### src/rtl/serial_adder_scheduler_pkg.sv
// rtl/serial_adder_scheduler_pkg.sv - shared types and sizing helpers for the serial adder scheduler
package serial_adder_scheduler_pkg;

  // Scheduler FSM states: wait for a request, run the nibble beats, present the result
  typedef enum logic [1:0] {
    ST_IDLE = 2'd0,
    ST_RUN  = 2'd1,
    ST_DONE = 2'd2
  } state_t;

  localparam int DEF_WIDTH = 16;
  localparam int DEF_NIB   = 4;
  localparam int DEF_BEATS = DEF_WIDTH / DEF_NIB;

  // Number of adder cycles needed for one WIDTH-bit operation
  function automatic int beats_of(input int width, input int nib);
    return width / nib;
  endfunction

  // Beat counter width; a single-beat configuration still gets a 1-bit counter
  function automatic int beat_cnt_w(input int beats);
    return (beats > 1) ? $clog2(beats) : 1;
  endfunction

endpackage

### src/rtl/serial_adder_scheduler_adder_nibble.sv
// rtl/serial_adder_scheduler_adder_nibble.sv - NIB-bit combinational adder shared by both requesters
module adder_nibble #(
  parameter int NIB = 4
) (
  input  logic [NIB-1:0] a,
  input  logic [NIB-1:0] b,
  input  logic           cin,
  output logic [NIB-1:0] s,
  output logic           cout
);

  // Zero-extend by one bit so the carry out falls into the top bit of the sum
  assign {cout, s} = {1'b0, a} + {1'b0, b} + {{NIB{1'b0}}, cin};

endmodule

### src/rtl/serial_adder_scheduler.sv
// rtl/serial_adder_scheduler.sv - round-robin scheduler running WIDTH-bit adds nibble-serially on one adder
module serial_adder_scheduler
  import serial_adder_scheduler_pkg::*;
#(
  parameter int WIDTH = DEF_WIDTH,
  parameter int NIB   = DEF_NIB
) (
  input  logic             clk,
  input  logic             rst,
  input  logic [1:0]       req,
  input  logic [WIDTH-1:0] a0,
  input  logic [WIDTH-1:0] b0,
  input  logic [WIDTH-1:0] a1,
  input  logic [WIDTH-1:0] b1,
  output logic [1:0]       gnt,
  output logic             busy,
  output logic             done,
  output logic             done_id,
  output logic [WIDTH-1:0] sum,
  output logic             cout
);

  localparam int BEATS = beats_of(WIDTH, NIB);
  localparam int BW    = beat_cnt_w(BEATS);

  state_t           state;
  logic [WIDTH-1:0] a_sh;
  logic [WIDTH-1:0] b_sh;
  logic [WIDTH-1:0] res;
  logic [WIDTH-1:0] res_next;
  logic             carry;
  logic [BW-1:0]    beat;
  logic             last;
  logic             cur;
  logic             win;
  logic [NIB-1:0]   nib_s;
  logic             nib_c;

  // Single instance of the shared adder, always fed from the low nibble of the operand shifters
  adder_nibble #(.NIB(NIB)) u_adder (
    .a    (a_sh[NIB-1:0]),
    .b    (b_sh[NIB-1:0]),
    .cin  (carry),
    .s    (nib_s),
    .cout (nib_c)
  );

  // Round-robin winner: a lone request wins outright, contention goes to the one not served last
  always_comb begin
    win = 1'b0;
    if (req == 2'b11) win = ~last;
    else              win = req[1];
  end

  // Result register fills from the top so the LSB nibble ends up at the bottom after BEATS shifts
  always_comb begin
    res_next = '0;
    res_next = {nib_s, res[WIDTH-1:0]} >> NIB;
  end

  // Arbiter, beat sequencer and registered outputs in one FSM
  always_ff @(posedge clk) begin
    if (rst) begin
      state   <= ST_IDLE;
      gnt     <= '0;
      busy    <= 1'b0;
      done    <= 1'b0;
      done_id <= 1'b0;
      sum     <= '0;
      cout    <= 1'b0;
      carry   <= 1'b0;
      beat    <= '0;
      last    <= 1'b1;
      cur     <= 1'b0;
      a_sh    <= '0;
      b_sh    <= '0;
      res     <= '0;
    end else begin
      gnt  <= '0;
      done <= 1'b0;
      unique case (state)
        ST_IDLE: begin
          if (req != 2'b00) begin
            cur   <= win;
            last  <= win;
            a_sh  <= win ? a1 : a0;
            b_sh  <= win ? b1 : b0;
            res   <= '0;
            carry <= 1'b0;
            beat  <= '0;
            gnt   <= win ? 2'b10 : 2'b01;
            busy  <= 1'b1;
            state <= ST_RUN;
          end
        end
        ST_RUN: begin
          a_sh  <= a_sh >> NIB;
          b_sh  <= b_sh >> NIB;
          res   <= res_next;
          carry <= nib_c;
          beat  <= beat + 1'b1;
          if (beat == BW'(BEATS - 1)) begin
            sum     <= res_next;
            cout    <= nib_c;
            done_id <= cur;
            done    <= 1'b1;
            state   <= ST_DONE;
          end
        end
        ST_DONE: begin
          busy  <= 1'b0;
          state <= ST_IDLE;
        end
        default: begin
          busy  <= 1'b0;
          state <= ST_IDLE;
        end
      endcase
    end
  end

endmodule

### config.mk
export PLATFORM = ihp-sg13g2
export DESIGN_NAME = serial_adder_scheduler
export DESIGN_NICKNAME = d
export VERILOG_FILES = /design/src/rtl/serial_adder_scheduler_pkg.sv /design/src/rtl/serial_adder_scheduler_adder_nibble.sv /design/src/rtl/serial_adder_scheduler.sv
export SDC_FILE = /design/constraint.sdc
export NUM_CORES = 1
export LEC_CHECK = 0
export BUFFER_PORTS_ARGS = -buffer_cell sg13g2_buf_2
export CAP_MARGIN = 5
export CORE_AREA = 18 18 179 182
export CTS_CLUSTER_DIAMETER = 50
export CTS_CLUSTER_SIZE = 4
export DETAILED_ROUTE_END_ITERATION = 10
export DIE_AREA = 0 0 197 200
export SLEW_MARGIN = 20
export SYNTH_ARGS = -nofsm -noshare
export SYNTH_HDL_FRONTEND = slang
export SYNTH_SLANG_ARGS = --single-unit
### constraint.sdc
create_clock -name clk -period 2 [get_ports clk]
set_input_delay 0.3 -clock clk [delete_from_list [all_inputs] [get_ports clk]]
set_output_delay 0.3 -clock clk [all_outputs]
set_load 0.005 [all_outputs]
# Word level (Yosys, flattened, before mapping)
# Cells that the tools add are included.
dict set report op_classes {
  n_addsub 3
  n_eq_ne 5
  n_mux 20
  bitwise 4
  reduce_logical 10
}
# op count
set op_table {}
lappend op_table {{$pmux W16 S2} 3}
lappend op_table {{$mux W16} 5}
lappend op_table {{$reduce_and A2 Y1} 5}
lappend op_table {{$mux W2} 4}
lappend op_table {{$pmux W2 S2} 2}
lappend op_table {{$add A4 B4 Y5} 1}
lappend op_table {{$add A5 B1 Y5} 1}
lappend op_table {{$eq A2 B2 Y1 const B} 2}
lappend op_table {{$mux W1} 4}
lappend op_table {{$ne A2 B2 Y1 const B} 2}
lappend op_table {{$not A1 Y1} 4}
lappend op_table {{$pmux W1 S2} 2}
lappend op_table {{$reduce_bool A2 Y1} 2}
lappend op_table {{$reduce_or A3 Y1} 1}
lappend op_table {{$add A2 B1 Y2 const B} 1}
lappend op_table {{$eq A2 B1 Y1 const B} 1}
lappend op_table {{$logic_not A2 Y1} 1}
lappend op_table {{$reduce_or A2 Y1} 1}
dict set report word_totals {
  regBits 77
  in_bits 68
  elab_cells 56
}

# Longest topological paths before layout
# Gate-level depths: netlist of the first run.
dict set report logic_depth {
  word_depth 5
  depth_mapped 7
  depth_no_buf 5
}

# Hierarchy
# Synthesis of the first run repeated with hierarchy kept, for this count alone.
dict set report unflattened {
  hier_cells 381
  hier_area_um2 6627.5
}
# mod instances cells_per_inst area_per_inst_um2 seq_area_each_um2
set by_module_without_submodules {}
lappend by_module_without_submodules {serial_adder_scheduler 1 360 6384.4 3576.2}
lappend by_module_without_submodules {adder_nibble 1 21 243.1 0.0}

# Worst setup path after synthesis of the first run
# No wires, ideal clock.
dict set report synth_path {
  path_kind {input port to flip-flop}
  startpoint {in req[1]}
  endpoint {reg a_sh[12]}
  arrival_ns 0.982
  required_ns 1.876
  setup_slack_ns 0.894
  stages 7
  cell_sequence {buf_2 -> inv_1 -> nor2_1 -> buf_2 -> mux2_1 -> a22oi_1 -> nor2_1}
}
dict set report synth_via {
  elab_chain_len 5
}
# element line
set synth_lines {}
lappend synth_lines {{from (decl)} serial_adder_scheduler.sv:10} ;# input logic [1:0] req,
lappend synth_lines {{$eq A2 B2 Y1} serial_adder_scheduler.sv:51} ;# if (req == 2'b11) win = ~last;
lappend synth_lines {{$mux W1} serial_adder_scheduler.sv:51}
lappend synth_lines {{$mux W16} serial_adder_scheduler.sv:86} ;# a_sh <= win ? a1 : a0;
lappend synth_lines {{$mux W16} serial_adder_scheduler.sv:83} ;# if (req != 2'b00) begin
lappend synth_lines {{$pmux W16 S2} serial_adder_scheduler.sv:81} ;# unique case (state)
lappend synth_lines {{to (signal assigned)} serial_adder_scheduler.sv:86}
lappend synth_lines {{to (signal assigned)} serial_adder_scheduler.sv:97} ;# a_sh <= a_sh >> NIB;
lappend synth_lines {{to (decl)} serial_adder_scheduler.sv:27} ;# logic [WIDTH-1:0] a_sh;
# Parallel ways exist; a longest one is shown, timed or not. The select of a mux whose other input is x is not followed.
# A chain may end at the register's enable or synchronous reset.

# Worst setup path in the final report of the first run
dict set report layout_path {
  startpoint {reg state[1]}
  endpoint {reg b_sh[8]}
}
dict set report layout_via {
  elab_chain_len 3
}
# element line
set layout_lines {}
lappend layout_lines {{from (decl)} serial_adder_scheduler.sv:26} ;# state_t state;
lappend layout_lines {{from (signal assigned)} serial_adder_scheduler.sv:64} ;# state <= ST_IDLE;
lappend layout_lines {{from (signal assigned)} serial_adder_scheduler.sv:93} ;# state <= ST_RUN;
lappend layout_lines {{from (signal assigned)} serial_adder_scheduler.sv:107} ;# state <= ST_DONE;
lappend layout_lines {{$eq A2 B1 Y1 / $logic_not A2 Y1 (equally long branches)} serial_adder_scheduler.sv:81}
lappend layout_lines {{$reduce_bool A2 Y1 (no line) / $ne A2 B2 Y1 (equally long branches)} --}
lappend layout_lines {{$reduce_and A2 Y1 (no line)} --}
lappend layout_lines {{to (signal assigned)} serial_adder_scheduler.sv:87} ;# b_sh <= win ? b1 : b0;
lappend layout_lines {{to (signal assigned)} serial_adder_scheduler.sv:98} ;# b_sh <= b_sh >> NIB;
lappend layout_lines {{to (decl)} serial_adder_scheduler.sv:28} ;# logic [WIDTH-1:0] b_sh;
# Parallel ways exist; a longest one is shown, timed or not.

==> impl_metrics.tcl, run 1 <==
set metrics [dict create \
    synth_area_leaders "dfrbpq_1 (50%), nand3_1 (11%), nand2_1 (7.0%)" \
    fmax_mhz 730 \
    vias 3545 \
    die_h_um 200 \
    skew_ns 0.00507 \
    wl_per_cell_um 23.0 \
    finalSetupTns_ns 0 \
    setup_viol 0 \
    layout_common_cells "buf_2 (91), nand3_1 (83), dfrbpq_1 (73), tiehi (73), nand2_1 (68)" \
    ir_drop_mv 8.37 \
    status "complete, but fails checks" \
    io_buffer_count 89 \
    hold_viol 0 \
    fin_util_pct 35.4 \
    finalMaxSlewViolations 0 \
    path_clk_slew_ns 0.03 \
    cp.arrival_ns 1.54 \
    synthToLayoutAreaGrowth_pct 30.3 \
    min_period_over_period_pct 68.5 \
    min_period_ns 1.37 \
    num_antenna_cells 0 \
    gp_congestion 0.544 \
    synth-seq-area-share_pct 50.5 \
    slew_headroom_pct 84.7 \
    final_antenna_net_count 0 \
    r2r_slack_ns 0.63 \
    cts_tree "done" \
    insertion_delay_ns 0.29 \
    power_leakage_nw 1100 \
    drt_iter0_drc 166 \
    drc 0 \
    metal3_length_mm 6.42 \
    crit_fanout 8 \
    totalWireLength_mm 15.1 \
    wl_metal4_um 260 \
    final_nets 721 \
    critPathLaunchType "register" \
    ys_ff_latch 73 \
    maxCapViolations 0 \
    synthDominantCellAreaShare_pct 50.5 \
    synthFlopType "dfrbpq_1" \
    violations "fanout limit" \
    synth_area_um2 7090 \
    gr-total-overflow 0 \
    worstSetupPathType "register to register" \
    tap_cells 0 \
    cts-root-buf "buf_8" \
    fp.dieArea_um2 39400 \
    finish.instance_area_um2 9240 \
    yosysTopAreaCell "dfrbpq_1" \
    hold_class "input port to register" \
    antenna_found_initial 0 \
    ios 90 \
    powerDensity_nw_per_um2 451 \
    drive_above_1_share_pct 16.9 \
    fanout_violations 1 \
    wl_metal2_mm 8.43 \
    ctsHoldBuffers 0 \
    ys_types 29 \
    start_util_pct 27.2 \
    syn_inst 463 \
    placed_area_um2 8450 \
    grt_max_degree 17 \
    dp_cells 634 \
    syn_avg_cell_area_um2 15.3 \
    detail_route.first_pass.iterations 4 \
    cts_setup_buffers 0 \
    cp.required_ns 2.17 \
    final_common_cell "buf_2" \
    routed_via_density 5.39 \
    grt_pass1_wl_mm 23.9 \
    first_global_vias 3781 \
    yosys_warnings 1 \
    cts_buffers 17 \
    grt_util_all_layers_pct 5.29 \
    final_cells 658 \
    cts_sinks 73 \
    rows 43 \
    core_um2 26100 \
    die_w_um 197 \
    end_kind "register" \
    worst_slew_pin_slew_ns 0.383 \
    rsz0062_at_grt "no" \
    dp_hpwl_mm 12.0 \
    htreeDepth 4 \
    ctsResizeCount 0 \
    cts.path.max_buffers 2 \
]
-- synthesized netlist by cell type, types with 2 or more instances --
library cell,number
nor3_1,2
nand2_1,68
buf_1,32
a221oi_1,2
a22oi_1,18
or3_1,3
o21ai_1,31
or2_1,2
nand2b_1,26
nand4_1,3
and2_1,3
buf_2,7
mux2_1,8
xnor2_1,7
a21oi_1,47
buf_8,2
a21o_1,2
dfrbpq_1,73
nor2_1,32
inv_1,4
nand3_1,83
-- per-stage QoR --
stage | worst slack (ns) | total power, mW | hold slack, ns
after floorplan | 0.894 | 2.36 | 0.273
after global placement | 0.595 | 2.47 | 0.283
after detailed placement | 0.591 | 2.48 | 0.288
after CTS | 0.606 | 4.20 | 0.172
after global routing | 0.483 | 4.32 | 0.181
final | 0.631 | 4.17 | 0.189
-- worst max-delay path, stage by stage, from the launching register on --
cell and delay [ns]:
dfrbpq_1 0.26, nand2b_1 0.18, buf_1 0.16, buf_1 0.19, buf_1 0.19, nand3_1 0.13
nand3_1 0.08, a21oi_1 0.06
-- area by class of cell --
type / instances / area (µm²)
clock buffers: 17 / 749
repair buffers: 140 / 1180
clock inverters: 7 / 38.1
fillers: 1706 / 16800
multi-input cells: 344 / 3140
tie cells: 73 / 530
flip-flops and latches: 73 / 3580
inverters: 4 / 21.8
-- state kept, by name, summed over array words and instances (netlist names) --
signal / count
beat: 2
sum: 16
cur: 1
done_id: 1
last: 1
gnt: 2
busy: 1
res: 12
state: 2
a_sh: 16
done: 1
cout: 1
b_sh: 16
carry: 1
-- cells by family after synthesis --
group / Yosys count / synth area share, %
compound gates: 100 / 13.5
xor+xnor: 7 / 1.43
buf+inv: 45 / 5.15
flops: 73 / 50.5
mux: 8 / 2.05
other cells: 1 / 0.102
simple gates: 229 / 27.3
-- power by group --
part           internal [mW]  switching, mW
sequential              2.07         0.0368
clock                   1.20          0.500
combinational          0.152          0.201
total                   3.43          0.737
-- path summary, 6_finish.rpt --
check            from  endpoint  cells past startpoint
min               rst   sum[13]                      2
max          state[1]   b_sh[8]                      7
min reg2reg   sum[14]   sum[14]                      2
max reg2reg  state[1]   b_sh[8]                      7
-- metal layers --
metal / vias up / share of wire, % / global-route usage, %
Metal2: 1530 / 56 / 13.6
Metal1: 1968 / - / -
Metal5: - / 0 / 0
Metal3: 47 / 42 / 8.18
Metal4: 0 / 1.7 / 0.0689
Power figures use the tool's default switching activity.
==> run 2, diff against run 1 <==
==> constraint.sdc (replaced) <==
create_clock -name clk -period 1.23 [get_ports clk]
set_input_delay 0.1845 -clock clk [delete_from_list [all_inputs] [get_ports clk]]
set_output_delay 0.1845 -clock clk [all_outputs]
set_load 0.005 [all_outputs]
==> run 2 against run 1 <==
  * The flow still finishes with violations (fanout limit)
  * Sequential share of layout area is 0.72 points lower
  * Cell count is 1.8% higher
  * Power is 64% higher
  * Critical path depth is 1 lower
  * Final area is 1.9% higher
  * Clock power is 63% higher
  * Clock-buffer cell count stayed put
  * Combinational power is 68% higher
  * Critical path type unchanged
  * Highest routed layer is now Metal5
==> impl_metrics.tcl, run 2 (synthesized netlist as in run 1, its figures left out) <==
set metrics [dict create \
    first_global_vias 3798 \
    setup_viol 0 \
    total_power_mw 6.82 \
    largestRegisters "a_sh x16, b_sh x16, sum x16" \
    min_period_ns 1.12 \
    final_common_cell "buf_2" \
    htreeDepth 4 \
    min_period_over_period_pct 90.7 \
    n_fill_cell 1733 \
    critPathLaunchType "register" \
    fanout_violations 1 \
    cts_tree "done" \
    hold_class "input port to register" \
    grt_max_degree 17 \
    ctsResizeCount 0 \
    layout_common_cells "buf_2 (96), nand3_1 (83), dfrbpq_1 (73), tiehi (73), nand2_1 (68)" \
    power_leakage_nw 1080 \
    insertion_delay_ns 0.30 \
    start_util_pct 27.2 \
    final_nets 733 \
    end_kind "register" \
    multiInputGateArea_um2 3140 \
    vias 3576 \
    ir_drop_mv 9.49 \
    crit_chain "or2_2, a221oi_1, a221oi_1, buf_1, or4_1, nand3_1" \
    slew_headroom_pct 91.1 \
    rows 43 \
    min_to "res[13]" \
    cp.required_ns 1.41 \
    seq_area_um2 3580 \
    violations "fanout limit" \
    timing.rr.end "sum[15]" \
    tap_cells 0 \
    skew_ns 0.00746 \
    finalSetupTns_ns 0 \
    cts.path.max_buffers 2 \
    die_h_um 200 \
    crit_top_cell "a221oi_1" \
    status "complete, but fails checks" \
    ctsHoldBuffers 0 \
    cts_sinks 73 \
    maxCapViolations 0 \
    rsz0062_at_grt "no" \
    crit_cells 6 \
    antenna_found_initial 0 \
    worstSetupPathType "register to register" \
    cts-root-buf "buf_8" \
    worst_slew_pin_slew_ns 0.224 \
    fmax_mhz 897 \
    wl_per_cell_um 22.9 \
    cp.buffers_inverters 1 \
    crit_fanout 8 \
    gr-total-overflow 0 \
    hold_viol 0 \
    dp_hpwl_mm 12.2 \
    gp_congestion 0.535 \
    crit_slowest_cell "dfrbpq_1" \
    core_um2 26100 \
    r2r_cells 6 \
    powerDensity_nw_per_um2 724 \
    io_buffer_count 89 \
    grt_util_all_layers_pct 5.52 \
    final_antenna_net_count 0 \
    hold-path-cell-count 2 \
    num_antenna_cells 0 \
    finalMaxSlewViolations 0 \
    r2r_slack_ns 0.11 \
    cp.arrival_ns 1.29 \
    detail_route.first_pass.iterations 4 \
    fp.dieArea_um2 39400 \
    hold_start "rst" \
    drc 0 \
    synthToLayoutAreaGrowth_pct 32.8 \
    ios 90 \
    die_w_um 197 \
    routed_via_density 5.34 \
    critPathMaxStageDelay_ns 0.23 \
    cts_setup_buffers 0 \
    cp_top_family "simple AND/OR/NAND/NOR gates" \
    grt_pass1_wl_mm 24.4 \
    cts_buffers 17 \
    drive_above_1_share_pct 18.2 \
    path_clk_slew_ns 0.03 \
    totalWireLength_mm 15.3 \
    drt_iter0_drc 204 \
    r2r-start "a_sh[0]" \
]
run 2: worst reg2reg max path, stage by stage (launching register included):
cell and delay (ns):
dfrbpq_1 0.23, or2_2 0.16, a221oi_1 0.14, a221oi_1 0.10
buf_1 0.13, or4_1 0.20, nand3_1 0.04
run 2: cell type report:
type | count | area share [%]
Clock inverter | 7 | 0.405
Multi-Input combinational cell | 344 | 33.4
Inverter | 4 | 0.231
Sequential cell | 73 | 38.0
Clock buffer | 17 | 7.96
Timing Repair Buffer | 152 | 14.4
Tie cell | 73 | 5.63
run 2: worst max path at each step:
stage	end	slack, ns	startpoint
3_3_place_gp	gnt[1]	0.002	req[1]
5_1_grt	sum[15]	0.0003	a_sh[0]
2_1_floorplan	sum[15]	0.18	a_sh[0]
3_5_place_dp	gnt[1]	0.05	req[1]
4_1_cts	sum[15]	0.11	a_sh[0]
6_report	sum[15]	0.11	a_sh[0]
run 2: per-stage QoR:
step	instance area, µm²	instances	hold slack, ns	util, %	setup WS, ns
2_1_floorplan	7610	535	0.273	-	0.175
3_5_place_dp	8620	646	0.288	33.1	0.0509
5_1_grt	9410	670	0.0570	36.1	0.000342
3_3_place_gp	8620	646	0.285	33.1	0.00250
4_1_cts	9410	670	0.0551	36.1	0.113
6_report	9410	670	0.0686	36.1	0.115
run 2: power breakdown:
group / internal (mW) / total, mW / switching, mW
clock: 1.96 / 2.79 / 0.827
combinational: 0.270 / 0.593 / 0.322
sequential: 3.37 / 3.43 / 0.0642
total: 5.60 / 6.82 / 1.21
run 2: metal layers:
metal | vias to the layer above | track usage, % | routed length, µm
Metal5 | - | 0 | 12
Metal4 | 3 | 0.0804 | 260
Metal3 | 50 | 8.58 | 6540
Metal2 | 1530 | 14.1 | 8530
Metal1 | 1993 | - | -
